$ cat config.mk
export PLATFORM = asap7
export DESIGN_NAME = rotary_quad_gen
export DESIGN_NICKNAME = d
export VERILOG_FILES = /design/src/rtl/rotary_pkg.sv /design/src/rtl/rotary_phase_timer.sv /design/src/rtl/rotary_quad_gen.sv
export SDC_FILE = /design/constraint.sdc
export NUM_CORES = 1
export LEC_CHECK = 0
export ABC_CLOCK_PERIOD_IN_PS = 325
export BUFFER_PORTS_ARGS = -buffer_cell BUFx2_ASAP7_75t_R
export CORE_MARGIN = 1
export CORE_UTILIZATION = 55
export CORNER = BC
export CTS_CLUSTER_SIZE = 28
export DETAILED_ROUTE_END_ITERATION = 12
export PLACE_DENSITY = 0.79
export SLEW_MARGIN = 15
export SYNTH_ARGS = -nofsm -noshare
export SYNTH_HDL_FRONTEND = slang
export SYNTH_SLANG_ARGS = --single-unit
$ cat constraint.sdc
# times in ps, capacitances in fF
create_clock -name clk -period 325 [get_ports clk]
set_input_delay 32.5 -clock clk [delete_from_list [all_inputs] [get_ports clk]]
set_output_delay 32.5 -clock clk [all_outputs]
set_load 2 [all_outputs]
$ cat src/rtl/rotary_pkg.sv
// Shared definitions for the rotary quadrature encoder/decoder pair.
package rotary_pkg;

   typedef enum logic [1:0] {
      StIdle,
      StStep,
      StSettle
   } rot_state_e;

   typedef enum logic {
      DirCw,
      DirCcw
   } rot_dir_e;

   // Gray order indexed 0..3: 00, 01, 11, 10 (entry 0 in the low bits).
   localparam logic [7:0] GrayTable = {2'b10, 2'b11, 2'b01, 2'b00};

   function automatic logic [1:0] gray_code(input logic [1:0] idx);
      return GrayTable[{idx, 1'b0} +: 2];
   endfunction

   // Index wraps freely modulo 4 in either direction.
   function automatic logic [1:0] gray_next(input logic [1:0] idx, input rot_dir_e dir);
      return (dir == DirCw) ? idx + 2'd1 : idx - 2'd1;
   endfunction

endpackage

$ cat src/rtl/rotary_phase_timer.sv
// Loadable down-counter that measures the dwell time of one quadrature phase.
module rotary_phase_timer #(
   parameter int unsigned PHASE_CYCLES = 50000,
   parameter int unsigned TW           = (PHASE_CYCLES > 1) ? $clog2(PHASE_CYCLES) : 1
) (
   input  logic          clk,
   input  logic          reset_n,
   input  logic          load,
   input  logic [TW-1:0] load_val,
   output logic          zero
);

   logic [TW-1:0] count_q, count_d;

   // Load wins; otherwise count down and park at zero.
   always_comb begin
      count_d = count_q;
      if (load) begin
         count_d = load_val;
      end else if (count_q != '0) begin
         count_d = count_q - TW'(1);
      end
   end

   // Counter state.
   always_ff @(posedge clk or negedge reset_n) begin
      if (!reset_n) begin
         count_q <= '0;
      end else begin
         count_q <= count_d;
      end
   end

   assign zero = (count_q == '0);

endmodule

$ cat src/rtl/rotary_quad_gen.sv
// Quadrature transmitter: turns CW/CCW step requests into a Gray-coded {B,A} waveform.
module rotary_quad_gen
   import rotary_pkg::*;
#(
   parameter int unsigned PHASE_CYCLES  = 50000,
   parameter int unsigned DETENT_PHASES = 4,
   parameter int unsigned QUEUE_W       = 4
) (
   input  logic                      clk,
   input  logic                      reset_n,
   input  logic                      step_cw,
   input  logic                      step_ccw,
   output logic [1:0]                rotary_out,
   output logic                      busy,
   output logic signed [QUEUE_W-1:0] pending,
   output logic                      dropped
);

   localparam int unsigned TimerW  = (PHASE_CYCLES > 1) ? $clog2(PHASE_CYCLES) : 1;
   localparam int unsigned PhasesW = $clog2(DETENT_PHASES + 1);
   localparam int unsigned SumW    = QUEUE_W + 2;

   localparam logic [TimerW-1:0]         Reload = TimerW'(PHASE_CYCLES - 1);
   localparam logic signed [SumW-1:0]    MaxPos = SumW'((1 << (QUEUE_W - 1)) - 1);
   localparam logic signed [SumW-1:0]    One    = SumW'(1);

   rot_state_e                 state_q, state_d;
   rot_dir_e                   dir_q, dir_d;
   logic [1:0]                 idx_q, idx_d;
   logic [PhasesW-1:0]         phases_q, phases_d;
   logic signed [QUEUE_W-1:0]  pending_q, pending_d;
   logic                       dropped_d;
   logic [1:0]                 rotary_q;
   logic                       busy_q;

   logic                       leave_idle;
   logic                       timer_load;
   logic                       timer_zero;
   logic signed [SumW-1:0]     pend_ext, d_ext, q_ext, sum_full, sum_noreq;

   rotary_phase_timer #(
      .PHASE_CYCLES (PHASE_CYCLES),
      .TW           (TimerW)
   ) u_timer (
      .clk      (clk),
      .reset_n  (reset_n),
      .load     (timer_load),
      .load_val (Reload),
      .zero     (timer_zero)
   );

   assign leave_idle = (state_q == StIdle) && (pending_q != '0);

   // Net displacement queue: request delta plus dequeue, rejecting the request on saturation.
   always_comb begin
      pend_ext = {{2{pending_q[QUEUE_W-1]}}, pending_q};
      d_ext    = '0;
      if (step_cw && !step_ccw) begin
         d_ext = One;
      end else if (step_ccw && !step_cw) begin
         d_ext = -One;
      end
      q_ext = '0;
      if (leave_idle) begin
         q_ext = pending_q[QUEUE_W-1] ? One : -One;
      end
      sum_full  = pend_ext + d_ext + q_ext;
      sum_noreq = pend_ext + q_ext;
      pending_d = sum_full[QUEUE_W-1:0];
      dropped_d = 1'b0;
      if ((sum_full > MaxPos) || (sum_full < -MaxPos)) begin
         pending_d = sum_noreq[QUEUE_W-1:0];
         dropped_d = 1'b1;
      end
   end

   // Detent sequencer: hold each phase for PHASE_CYCLES edges, then settle before idling.
   always_comb begin
      state_d    = state_q;
      dir_d      = dir_q;
      idx_d      = idx_q;
      phases_d   = phases_q;
      timer_load = 1'b0;
      unique case (state_q)
         StIdle: begin
            if (pending_q != '0) begin
               dir_d      = pending_q[QUEUE_W-1] ? DirCcw : DirCw;
               phases_d   = PhasesW'(DETENT_PHASES);
               timer_load = 1'b1;
               state_d    = StStep;
            end
         end
         StStep: begin
            if (timer_zero) begin
               idx_d      = gray_next(idx_q, dir_q);
               phases_d   = phases_q - PhasesW'(1);
               timer_load = 1'b1;
               if (phases_q == PhasesW'(1)) begin
                  state_d = StSettle;
               end
            end
         end
         StSettle: begin
            if (timer_zero) begin
               state_d = StIdle;
            end
         end
         default: state_d = StIdle;
      endcase
   end

   // All state and registered outputs.
   always_ff @(posedge clk or negedge reset_n) begin
      if (!reset_n) begin
         state_q   <= StIdle;
         dir_q     <= DirCw;
         idx_q     <= 2'd0;
         phases_q  <= '0;
         pending_q <= '0;
         dropped   <= 1'b0;
         rotary_q  <= 2'b00;
         busy_q    <= 1'b0;
      end else begin
         state_q   <= state_d;
         dir_q     <= dir_d;
         idx_q     <= idx_d;
         phases_q  <= phases_d;
         pending_q <= pending_d;
         dropped   <= dropped_d;
         rotary_q  <= gray_code(idx_d);
         busy_q    <= (state_d != StIdle) || (pending_d != '0);
      end
   end

   assign rotary_out = rotary_q;
   assign busy       = busy_q;
   assign pending    = pending_q;

endmodule

### Yosys cells after proc, flatten, opt, wreduce, memory -nomap -nowiden

Index checks and enable logic that the tools add are counted.

* flip-flop bits (word level): 32
* input port bits: 4
* output and inout bits: 8
* word-level logic and storage cells: 64

* add/subtract/negate cells: 7
* order comparisons: 2
* equal/unequal tests: 5
* shift operators: 1
* multiplexer cells: 23
* reductions and logical operators: 17

Operators with widths (count)
* $mux 16: 2
* $mux 6: 4
* $logic_not 16->1: 1
* $reduce_bool 16->1: 1
* $sub 16x1->16 const B: 1
* $mux 2: 7
* $reduce_bool 4->1: 2
* $shiftx 8x4->2 const A: 1
* $add 4x6->6: 1
* $add 6x6->6: 1
* $gt 6x4->1 const B: 1
* $lt 6x4->1 const B: 1
* $mux 3: 2
* $pmux 2 s3: 1
* $pmux 3 s2: 1
* $reduce_bool 2->1: 3
* $add 4x4->4: 1
* $mux 1: 4
* $mux 4: 1
* $eq 3x1->1 const B: 1
* $logic_and 1x1->1: 3
* $reduce_and 3->1: 1
* $sub 3x1->3 const B: 1
* $add 2x1->2 const B: 1
* 10 further kinds: 12

### Longest topological paths before layout

Gate-level depths: netlist of the first run.

* depth in word-level cells: 11
* depth in mapped cells: 13
* depth with buffers taken out: 12

### Hierarchy

Synthesis of the first run repeated with hierarchy kept, for this count alone.

* cells, all modules: 180
* area, all modules: 28.562 µm²

By module, submodules not included
* rotary_quad_gen: times used 1, cells each 100, area an instance 14.697 µm², sequential area each 5.686 µm²
* rotary_phase_timer: times used 1, cells each 80, area an instance 13.866 µm², sequential area each 6.065 µm²

### Worst setup path before layout of the first run

OpenSTA, ideal clock, no wires.

* path type: reg2reg
* start: register state_q[1]
* end: register busy_q (netlist: busy)
* setup time: 5.5 ps
* arrival: 314.9 ps
* data required time: 319.5 ps
* path slack: 4.6 ps
* cell stages (with the launch flop): 13
* clock period less this slack: 320.4 ps
* cells stage by stage: DFFASRHQNx1 NAND2x1 NOR3x2 XOR2x2 XNOR2x2 OR2x2 FAx1 INVx1 OA21x2 OR3x1 AO21x1 OR5x1 OA31x2

* word-level cells in the longest chain between the ends: 9

RTL lines
* start: declaration: line rotary_quad_gen.sv:27 `rot_state_e state_q, state_d;`
* start signal: assignment: line rotary_quad_gen.sv:115 `state_q <= StIdle;`
* start signal: assignment: line rotary_quad_gen.sv:124 `state_q <= state_d;`
* $logic_not 2->1 (*): line rotary_quad_gen.sv:52 `assign leave_idle = (state_q == StIdle) && (pending_q != '0);`
* $logic_and 1x1->1 (*): line rotary_quad_gen.sv:52
* $mux 6 (*): line rotary_quad_gen.sv:64 `if (leave_idle) begin`
* $add 6x6->6: line rotary_quad_gen.sv:67 `sum_full = pend_ext + d_ext + q_ext;`
* $gt 6x4->1 / $lt 6x4->1 (equally long branches): line rotary_quad_gen.sv:71 `if ((sum_full > MaxPos) || (sum_full < -MaxPos)) begin`
* $logic_or 1x1->1: line rotary_quad_gen.sv:71
* $mux 4 (*): line rotary_quad_gen.sv:71
* net pending_d[3]: line rotary_quad_gen.sv:31 `logic signed [QUEUE_W-1:0] pending_q, pending_d;`
* $reduce_bool 4->1 (*): line rotary_quad_gen.sv:131 `busy_q <= (state_d != StIdle) || (pending_d != '0);`
* $logic_or 1x1->1 (*): line rotary_quad_gen.sv:131
* end signal: assignment: line rotary_quad_gen.sv:131
* end: declaration: line rotary_quad_gen.sv:34 `logic busy_q;`

Mark *: on every way through the listed nets, which the timed path passes. The rest lies on a longest branch.
A chain may end at the register's enable or synchronous reset.

### Final worst setup path of the first run

* start: register pending_q[2] (netlist: pending[2])
* end: register busy_q (netlist: busy)

* word-level cells in the longest chain between the ends: 9

RTL lines
* start: declaration: line rotary_quad_gen.sv:31
* start signal: assignment: line rotary_quad_gen.sv:128 `pending_q <= pending_d;`
* branches (longest 6 deep; another with $add 4x6->6)
* $mux 4 (*): line rotary_quad_gen.sv:71
* net pending_d[3]: line rotary_quad_gen.sv:31
* $reduce_bool 4->1 (*): line rotary_quad_gen.sv:131
* $logic_or 1x1->1 (*): line rotary_quad_gen.sv:131

Mark *: on every way through the listed nets, which the timed path passes.

==> out/qor.yml, run 1 <==
status:
  status: "finished clean"
clock_tree:
  clock-sinks: 31
  clk_pin_slew_worst_paths_ps: 22
  htree_levels: 2
  cts_buffers: 5
  cts_root_buf: "BUFx2"
  postCtsSetupBuffers: 0
  ctsLongestPathBuffers: 2
  cts_tree: "done"
  cts_resized: 0
  cts_hold_repair.buffers: 0
  clk_latency_ps: 38
timing:
  max_freq_mhz: 3182
  hold_viol_final: 0
  post-route-period-util: 0.9670
  hold_ws_ps: 8.118
  fin_ws_ps: 10.72
  fin_tns_setup_ps: 0
  slew_headroom: 0.6918
  rsz0062_at_grt: "false"
  finalSetupViolations: 0
  slew_violations: 0
  fin_worst_skew_ps: 3.589
  worst_slew_pin_slew_ps: 98.62
  finalCriticalPeriod_ps: 314.3
place:
  hpwl_um: 308.3
  place_ws_ps: 15.37
  gp_congestion: 0.5233
  dp.cells: 275
  io_buffers: 11
grt:
  grt_pass1_vias: 1556
  grtUsageTotal: 0.06785
  grt-ovfl-total: 0
  grt_pass1_wl_um: 679
  grt_start_max_net_pins: 32
finish:
  drive_gt1_frac: 0.3219
  layout_common_cells: "31 x DFFASRHQNx1, 31 x TIEHIx1, 22 x INVx1"
  stdcell_count: 283
  nets: 239
  synthToLayoutAreaGrowth_pct: 15.65
  fillCellCount: 276
  utilization: 0.6708
  n_antenna_cell: 0
routing:
  detail-route-antenna-nets: 0
  drc: 0
  detail_route.wl_per_cell_um: 1.431
  dr_total_vias: 1751
  drt-initial-drc-count: 31
  via_per_inst: 6.187
  firstDrtPassIters: 2
  drt_wl_total_um: 405
logic_synthesis:
  yosys_warnings: 1
  synthDistinctLibCells: 32
  syn-cell-area_um2: 27.48
  yosysSeqAreaShare: 0.4276
  synthCells: 185
  ys_ff_latch: 31
  avgSynthCellArea_um2: 0.1486
setup_path:
  start_kind: "register"
  critical_path.max_fanout: 3
  crit_path_cell_trace: "AND3x4 -> NOR3x2 -> XOR2x2 -> XNOR2x2 -> OR2x2 -> FAx1 -> INVx1 -> OA21x2 -> OR3x1 -> AO21x1 -> OR5x1 -> OA31x2"
  cp.required_ps: 359
  slowest_stage: "DFFASRHQNx1"
  max_stage_delay_ps: 53
  path_class: "reg2reg"
  end_kind: "register"
  arrival_ps: 348
power_and_ir_drop:
  p_per_area_mw_per_mm2: 20910
  ir_worst_vdd_v: 0.004638
  leakagePower_nw: 17.29
floorplanning:
  die_area_um2: 82.23
  initial_utilization: 0.5800
  dieHeight_um: 9.068
  ios: 12
  dieWidth_um: 9.068
  rows: 25
  core_area_um2: 47.39
job:
  cap_violations: 0
min_path:
  min_path_type: "in2async"
## state kept, by name, summed over array words and instances (netlist names)
register         cells
phases_q             3
state_q              2
dir_q                1
dropped              1
pending              4
u_timer.count_q     16
idx_q                2
busy                 1
rotary_out           1
## metrics by stage
| step | area (um2) | power [mW] |
|---|---|---|
| after floorplan | 28.80 | 0.5111 |
| after global placement | 30.94 | 0.5579 |
| after detailed placement | 30.94 | 0.5600 |
| after CTS | 31.78 | 0.6672 |
| after global routing | 31.78 | 0.6880 |
| final | 31.78 | 0.6645 |
## worst paths after layout
kind	startpoint	to	slack (ps)	cells after the start
min	reset_n	pending[1]$_DFF_PN0_	8	1
max	pending[2]$_DFF_PN0_	busy$_DFF_PN0_	11	12
max in group asynchronous	reset_n	u_timer.count_q[12]$_DFFE_PN0P_	296	1
min reg2reg	dir_q$_DFFE_PN0P_	dir_q$_DFFE_PN0P_	45	1
max reg2reg	pending[2]$_DFF_PN0_	busy$_DFF_PN0_	11	12
min in group clk	dir_q$_DFFE_PN0P_	dir_q$_DFFE_PN0P_	45	1
## Yosys cell counts
cell,instances,share of area
AND2x2,9,0.029
AND3x1,13,0.041
AND3x2,1,0.0037
AND3x4,1,0.0074
AND4x1,7,0.026
AND5x1,3,0.013
AO21x1,8,0.025
AO22x1,1,0.0048
AOI21x1,6,0.025
BUFx2,2,0.0053
BUFx3,3,0.0095
BUFx6f,1,0.0053
DFFASRHQNx1,31,0.43
FAx1,3,0.022
INVx1,22,0.035
INVx2,1,0.0021
INVx5,1,0.0037
MAJx2,2,0.0095
NAND2x1,20,0.064
NAND3x1,1,0.0058
NOR2x1,7,0.022
NOR3x2,1,0.011
OA211x2,3,0.013
OA21x2,8,0.030
OA31x2,1,0.0080
OAI21x1,1,0.0042
OR2x2,1,0.0032
OR3x1,3,0.0095
OR5x1,1,0.0042
TIEHIx1,1,0.0016
XNOR2x2,14,0.082
XOR2x2,8,0.047
## report_power, final
group	internal [mW]	leakage [nW]	total [mW]	switching [mW]
Clock	0.0567	0.647	0.107	0.0507
Combinational	0.176	13.1	0.345	0.169
Sequential	0.176	3.56	0.212	0.0363
Total	0.409	17.3	0.665	0.256
## area by class of cell
cell class	count	area (um2)	share of cell area
Multi-Input combinational cell	123	14.01	0.4408
Tie cell	31	1.356	0.04266
Clock buffer	7	0.7727	0.02431
Sequential cell	31	11.75	0.3697
Tap cell	50	1.458	0.04587
Inverter	24	1.123	0.03532
Timing Repair Buffer	16	1.239	0.03899
Clock inverter	1	0.07290	0.002294
## routing by layer
layer	global-route usage	vias up	wire length [um]
M1	-	660	-
M2	0.1572	976	159
M3	0.1269	103	194
M4	0.02068	12	38
M5	0.02922	0	12
M6	0	0	0
M7	0	-	0
## cell families after synthesis
family,Yosys count,synth area share
flip-flops,31,0.4276
AO/OA/AOI/OAI,28,0.1103
AND/OR/NAND/NOR,68,0.2393
buffers and inverters,30,0.06101
adder cells (fa/ha/maj),5,0.03183
other,1,0.001592
XOR/XNOR,22,0.1284
## worst max-delay path: cells and delay by family (launching register included)
kind / cells / cell delay [ps]
buf+inv: 1 / 12
compound gates: 3 / 58
xor+xnor: 2 / 56
simple gates: 5 / 110
fa+ha+maj: 1 / 21
flops: 1 / 53
No activity file was read; power rests on OpenSTA's default activity.
==> run 2: changes to the inputs <==
--- a/config.mk
+++ b/config.mk
@@ -5,14 +5,14 @@
 export SDC_FILE = /design/constraint.sdc
 export NUM_CORES = 1
 export LEC_CHECK = 0
-export ABC_CLOCK_PERIOD_IN_PS = 325
+export ABC_CLOCK_PERIOD_IN_PS = 301
 export BUFFER_PORTS_ARGS = -buffer_cell BUFx2_ASAP7_75t_R
 export CORE_MARGIN = 1
-export CORE_UTILIZATION = 55
+export CORE_UTILIZATION = 60
 export CORNER = BC
 export CTS_CLUSTER_SIZE = 28
 export DETAILED_ROUTE_END_ITERATION = 12
-export PLACE_DENSITY = 0.79
+export PLACE_DENSITY = 0.83
 export SLEW_MARGIN = 15
 export SYNTH_ARGS = -nofsm -noshare
 export SYNTH_HDL_FRONTEND = slang
==> constraint.sdc (replaced) <==
# times in ps, capacitances in fF
create_clock -name clk -period 301 [get_ports clk]
set_input_delay 75.25 -clock clk [delete_from_list [all_inputs] [get_ports clk]]
set_output_delay 75.25 -clock clk [all_outputs]
set_load 2 [all_outputs]
==> run 2 against run 1 <==
Against the previous run:
- count of clock-buffer cells in the layout unchanged
- final cell count increased by 4.2%
- hold slack improved by 38 ps
- sequential share of layout area decreased by 1.4 points
- utilization increased by 9.1 points
- final area increased by 4.0%
- sequential power increased by 8%
- clock skew increased by 0.11 ps
- combinational power increased by 20%
- critical endpoint unchanged
==> out/qor.yml, run 2 (synthesis gave the netlist of run 1 again) <==
status:
  status: "finished clean"  # unchanged
floorplanning:
  ios: 12  # unchanged
  initial_utilization: 0.6334  # was 0.5800
  dieHeight_um: 8.767  # was 9.068 um
  dieWidth_um: 8.767  # was 9.068 um
  die_area_um2: 76.86  # was 82.23 um2
  rows: 24  # was 25
  core_area_um2: 43.39  # was 47.39 um2
finish:
  largest_register: "u_timer.count_q"  # unchanged
  nets: 253  # was 239
  synthToLayoutAreaGrowth_pct: 20.32  # was 15.65%
  largest_reg_flops: 16  # unchanged
  layout_common_cells: "31 x DFFASRHQNx1, 31 x TIEHIx1, 22 x INVx1"  # unchanged
  drive_gt1_frac: 0.3684  # was 0.3219
  utilization: 0.7621  # was 0.6708
  n_antenna_cell: 0  # unchanged
  fillCellCount: 233  # was 276
power_and_ir_drop:
  ir_worst_vdd_v: 0.006053  # was 0.004638 V
  p_per_area_mw_per_mm2: 22930  # was 20,910 mW/mm2
  leakagePower_nw: 18.69  # was 17.29 nW
routing:
  via_per_inst: 6.210  # was 6.187
  wl_m2_um: 146  # was 159 um
  drt_wl_total_um: 451  # was 405 um
  wl_m4_um: 53  # was 38 um
  wl_m3_um: 238  # was 194 um
  dr_total_vias: 1832  # was 1,751
  drc: 0  # unchanged
  detail-route-antenna-nets: 0  # unchanged
  drt-initial-drc-count: 53  # was 31
  firstDrtPassIters: 4  # was 2
  detail_route.wl_per_cell_um: 1.529  # was 1.431 um
grt:
  grt_pass1_wl_um: 758  # was 679 um
  grt-ovfl-total: 0  # unchanged
  grtUsageTotal: 0.07817  # was 0.06785
  grt_start_max_net_pins: 32  # unchanged
  grt_pass1_vias: 1672  # was 1,556
setup_path:
  crit_path_cell_trace: "NAND2x2 -> NOR3x2 -> XOR2x2 -> XNOR2x2 -> OR2x2 -> FAx1 -> INVx1 -> OA21x2 -> OR3x1 -> AO21x1 -> OR5x1 -> OA31x2"  # was AND3x4 -> NOR3x2 -> XOR2x2 -> XNOR2x2 -> OR2x2 -> FAx1 -> INVx1 -> OA21x2 -> OR3x1 -> AO21x1 -> OR5x1 -> OA31x2
  slowest_stage: "DFFASRHQNx1"  # unchanged
  arrival_ps: 333  # was 348 ps
  rr_worst_depth: 12  # unchanged
  start_kind: "register"  # unchanged
  critical_path.max_fanout: 3  # unchanged
  cp.required_ps: 334  # was 359 ps
  max_stage_delay_ps: 52  # was 53 ps
  end_kind: "register"  # unchanged
  path_class: "reg2reg"  # unchanged
timing:
  rsz0062_at_grt: "true"  # was false
  slew_violations: 0  # unchanged
  fin_worst_skew_ps: 3.701  # was 3.589 ps
  slew_headroom: 0.6709  # was 0.6918
  hold_viol_final: 0  # unchanged
  max_freq_mhz: 3340  # was 3182 MHz
  finalCriticalPeriod_ps: 299.4  # was 314.3 ps
  worst_slew_pin_slew_ps: 105.3  # was 98.62 ps
  finalSetupViolations: 0  # unchanged
  post-route-period-util: 0.9946  # was 0.9670
  fin_tns_setup_ps: 0  # unchanged
clock_tree:
  htree_levels: 2  # unchanged
  clk_pin_slew_worst_paths_ps: 23  # was 22 ps
  cts_hold_repair.buffers: 0  # unchanged
  cts_tree: "done"  # unchanged
  clk_latency_ps: 38  # about the same
  cts_root_buf: "BUFx2"  # unchanged
  ctsLongestPathBuffers: 2  # unchanged
  clock-sinks: 31  # unchanged
  cts_buffers: 5  # unchanged
place:
  hpwl_um: 343.7  # was 308.3 um
  gp_congestion: 0.5111  # was 0.5233
  io_buffers: 11  # unchanged
min_path:
  hold_depth: 1
  min_path_type: "reg2reg"  # was in2async
job:
  cap_violations: 0  # unchanged
## run 2: changes by cell type in the layout (fill, tap and decap cells not counted), sizes merged
cell,previous run,this run
BUF,23,37
## run 2: per-layer routing
metal / up-vias / track usage / share of wire
M7: - / 0 / 0
M6: 0 / 0 / 0
M5: 0 / 0.02750 / 0.027
M2: 1016 / 0.1663 / 0.32
M3: 115 / 0.1608 / 0.53
M4: 13 / 0.02681 / 0.12
M1: 688 / - / -
## run 2: timing repair
action / 4_1_cts / 5_1_grt
gates resized for setup: 0 / 0
setup buffers: 0 / 2
endpoints found under the setup margin: 0 / 1
## run 2: critical path: cells and delay by family (launching register included)
family	cells	cell delay, ps
simple gates	5	96
fa+ha+maj	1	22
flops	1	52
compound gates	3	58
xor+xnor	2	51
buf+inv	1	13
## run 2: stage by stage
step / hold WS, ps / power (mW) / cell area (um2) / setup slack, ps / instances
floorplan: 42.89 / 0.5522 / 28.91 / -10.32 / 215
global placement: 45.91 / 0.6306 / 32.05 / -16.62 / 285
detailed placement: 46.68 / 0.6413 / 32.05 / -23.18 / 285
CTS: 46.59 / 0.7561 / 32.89 / 2.959 / 293
global route: 48.02 / 0.7850 / 33.07 / -7.854 / 295
finish: 46.37 / 0.7582 / 33.07 / 1.617 / 295
## run 2: layout make-up
type / instances / area (um2) / area share
Clock inverter: 1 / 0.07290 / 0.002205
Multi-Input combinational cell: 123 / 14.13 / 0.4272
Inverter: 24 / 1.123 / 0.03395
Sequential cell: 31 / 11.75 / 0.3554
Clock buffer: 7 / 0.7727 / 0.02337
Timing Repair Buffer: 30 / 2.464 / 0.07452
Tap cell: 48 / 1.400 / 0.04233
Tie cell: 31 / 1.356 / 0.04101
## run 2: final timing paths
| check | startpoint | endpoint | slack [ps] |
|---|---|---|---|
| worst max-delay path | state_q[0]$_DFF_PN0_ | busy$_DFF_PN0_ | 2 |
| worst min-delay path | dir_q$_DFFE_PN0P_ | dir_q$_DFFE_PN0P_ | 46 |
| worst max register to register | state_q[0]$_DFF_PN0_ | busy$_DFF_PN0_ | 2 |
| worst min register to register | dir_q$_DFFE_PN0P_ | dir_q$_DFFE_PN0P_ | 46 |
| max in group asynchronous | reset_n | pending[2]$_DFF_PN0_ | 227 |
| min in group asynchronous | reset_n | u_timer.count_q[9]$_DFFE_PN0P_ | 48 |
## run 2: power by group
part           leakage (nW)  total, mW  switching [mW]  internal, mW
clock network         0.647      0.117          0.0554        0.0612
registers              3.56      0.229          0.0391         0.190
logic                  14.5      0.413           0.190         0.223
==> run 3: changes to the inputs <==
--- a/config.mk
+++ b/config.mk
@@ -7,12 +7,13 @@
 export LEC_CHECK = 0
 export ABC_CLOCK_PERIOD_IN_PS = 301
 export BUFFER_PORTS_ARGS = -buffer_cell BUFx2_ASAP7_75t_R
+export CORE_ASPECT_RATIO = 0.7
 export CORE_MARGIN = 1
 export CORE_UTILIZATION = 60
 export CORNER = BC
 export CTS_CLUSTER_SIZE = 28
 export DETAILED_ROUTE_END_ITERATION = 12
-export PLACE_DENSITY = 0.83
+export PLACE_DENSITY = 0.8
 export SLEW_MARGIN = 15
 export SYNTH_ARGS = -nofsm -noshare
 export SYNTH_HDL_FRONTEND = slang
==> run 3 against run 2 <==
Against the previous run:
- flip-flop and latch count unchanged
- via count fell by 2.0%
- hold slack worse by 0.82 ps
- setup slack gained 4.2 ps
- sequential power hardly changed
- maximum frequency increased by 1.4%
- clock skew down 0.46 ps
==> out/qor.yml, run 3 (synthesis gave the netlist of run 1 again) <==
status:
  status: "finished clean"  # unchanged
min_path:
  min_path_type: "reg2reg"  # unchanged
timing:
  finalCriticalPeriod_ps: 295.2  # was 299.4 ps
  post-route-period-util: 0.9808  # was 0.9946
  worst_slew_pin_slew_ps: 104.3  # was 105.3 ps
  fin_ws_ps: 5.768  # was 1.617 ps
  max_freq_mhz: 3387  # was 3340 MHz
  fin_tns_setup_ps: 0  # unchanged
  fin_worst_skew_ps: 3.238  # was 3.701 ps
  finalSetupViolations: 0  # unchanged
  rsz0062_at_grt: "true"  # unchanged
  slew_violations: 0  # unchanged
  hold_viol_final: 0  # unchanged
  slew_headroom: 0.6741  # was 0.6709
floorplanning:
  core_area_um2: 43.45  # was 43.39 um2
  ios: 12  # unchanged
  initial_utilization: 0.6325  # was 0.6334
  rows: 20  # was 24
  die_area_um2: 77.30  # was 76.86 um2
  dieHeight_um: 7.662  # was 8.767 um
  dieWidth_um: 10.09  # was 8.767 um
clock_tree:
  clk_latency_ps: 37  # was 38 ps
  clock-sinks: 31  # unchanged
  ctsLongestPathBuffers: 2  # unchanged
  htree_levels: 2  # unchanged
  clk_pin_slew_worst_paths_ps: 20  # was 23 ps
  cts_tree: "done"  # unchanged
  cts_resized: 0  # unchanged
  cts_buffers: 5  # unchanged
  cts_root_buf: "BUFx2"  # unchanged
power_and_ir_drop:
  p_per_area_mw_per_mm2: 23060  # was 22,930 mW/mm2
  share_clk_of_total_power: 0.141  # was 0.154
  seqPwrFrac: 0.301  # was 0.302
  p_switching_mw: 0.2843  # was 0.2846 mW
  leakagePower_nw: 18.60  # was 18.69 nW
  internal_power_mw: 0.4713  # was 0.4735 mW
  power_frac_comb: 0.557  # was 0.545
  finalPower_mw: 0.7557  # was 0.7582 mW
  ir_worst_vdd_v: 0.005095  # was 0.006053 V
  swShare: 0.3763  # was 0.3754
job:
  cap_violations: 0  # unchanged
finish:
  nets: 253  # unchanged
  largest_reg_flops: 16  # unchanged
  drive_gt1_frac: 0.3684  # unchanged
  utilization: 0.7544  # was 0.7621
  stdcell_count: 287  # was 295
  synthToLayoutAreaGrowth_pct: 19.26  # was 20.32%
  n_antenna_cell: 0  # unchanged
  layout_common_cells: "31 x DFFASRHQNx1, 31 x TIEHIx1, 22 x INVx1"  # unchanged
  largest_register: "u_timer.count_q"  # unchanged
place:
  hpwl_um: 361.4  # was 343.7 um
  gp_congestion: 0.5773  # was 0.5111
  place_ws_ps: -19.08  # was -23.18 ps
  dp.cells: 278  # was 285
  io_buffers: 11  # unchanged
routing:
  detail-route-antenna-nets: 0  # unchanged
  drt-initial-drc-count: 42  # was 53
  detail_route.wl_per_cell_um: 1.554  # was 1.529 um
  drc: 0  # unchanged
  via_per_inst: 6.254  # was 6.210
  drt_wl_total_um: 446  # was 451 um
  dr_total_vias: 1795  # was 1,832
  firstDrtPassIters: 3  # was 4
setup_path:
  arrival_ps: 330  # was 333 ps
  path_class: "reg2reg"  # unchanged
  critical_path.max_fanout: 3  # unchanged
  end_kind: "register"  # unchanged
  cp.required_ps: 336  # was 334 ps
  start_kind: "register"  # unchanged
grt:
  grt_pass1_wl_um: 768  # was 758 um
  grt_pass1_vias: 1706  # was 1,672
  grt_start_max_net_pins: 32  # unchanged
  grtUsageTotal: 0.07707  # was 0.07817
  grt-ovfl-total: 0  # unchanged
[run 3: changes by cell type in the layout (fill, tap and decap cells not counted), sizes merged]
cell / previous run / this run
INV: 25 / 24
BUF: 37 / 38
[run 3: final cells by class]
type | instances | area [um2]
flip-flops and latches | 31 | 11.75
well taps | 40 | 1.166
multi-input cells | 123 | 14.13
fillers | 207 | 10.67
clock buffers | 8 | 0.7873
inverters | 24 | 1.123
tie cells | 31 | 1.356
repair buffers | 30 | 2.464
[run 3: critical path: stages (launching register included)]
cell         delay (ps)
DFFASRHQNx1          48
AND3x4               25
NOR3x2               14
XOR2x2               28
XNOR2x2              25
OR2x2                17
FAx1                 21
INVx1                13
OA21x2               20
OR3x1                19
AO21x1               18
OR5x1                26
OA31x2               20
[run 3: worst paths after layout]
kind | startpoint | endpoint | slack, ps | cells after the start
worst max-delay path | pending[0]$_DFF_PN0_ | busy$_DFF_PN0_ | 6 | 12
worst min-delay path | dir_q$_DFFE_PN0P_ | dir_q$_DFFE_PN0P_ | 46 | 1
worst max register to register | pending[0]$_DFF_PN0_ | busy$_DFF_PN0_ | 6 | 12
worst min register to register | dir_q$_DFFE_PN0P_ | dir_q$_DFFE_PN0P_ | 46 | 1
max in group asynchronous | reset_n | u_timer.count_q[3]$_DFFE_PN0P_ | 226 | 1
min in group asynchronous | reset_n | u_timer.count_q[14]$_DFFE_PN0P_ | 49 | 1
[run 3: metal layers]
| layer | wire length [um] | GRT usage |
|---|---|---|
| M7 | 0 | 0 |
| M4 | 51 | 0.02779 |
| M5 | 3 | 0.01066 |
| M2 | 174 | 0.1936 |
| M3 | 217 | 0.1467 |
| M6 | 0 | 0 |
[run 3: power groups by stage]
stage               Clock, mW  Sequential (mW)  Combinational [mW]
floorplan                   0            0.233               0.319
global placement            0            0.230               0.412
detailed placement          0            0.232               0.420
CTS                     0.107            0.228               0.421
global route            0.112            0.231               0.437
finish                  0.107            0.228               0.421
[run 3: per-stage QoR]
stage | hold slack (ps) | area, um2
3_3_place_gp | 44.32 | 31.90
2_1_floorplan | 42.89 | 28.91
5_1_grt | 46.55 | 32.78
6_report | 45.56 | 32.78
4_1_cts | 44.74 | 32.69
3_5_place_dp | 44.76 | 31.90
[run 3: timing repair]
item                                    CTS  global route
setup buffers                             0             1
hold buffers                              0             0
endpoints found under the setup margin    0             1
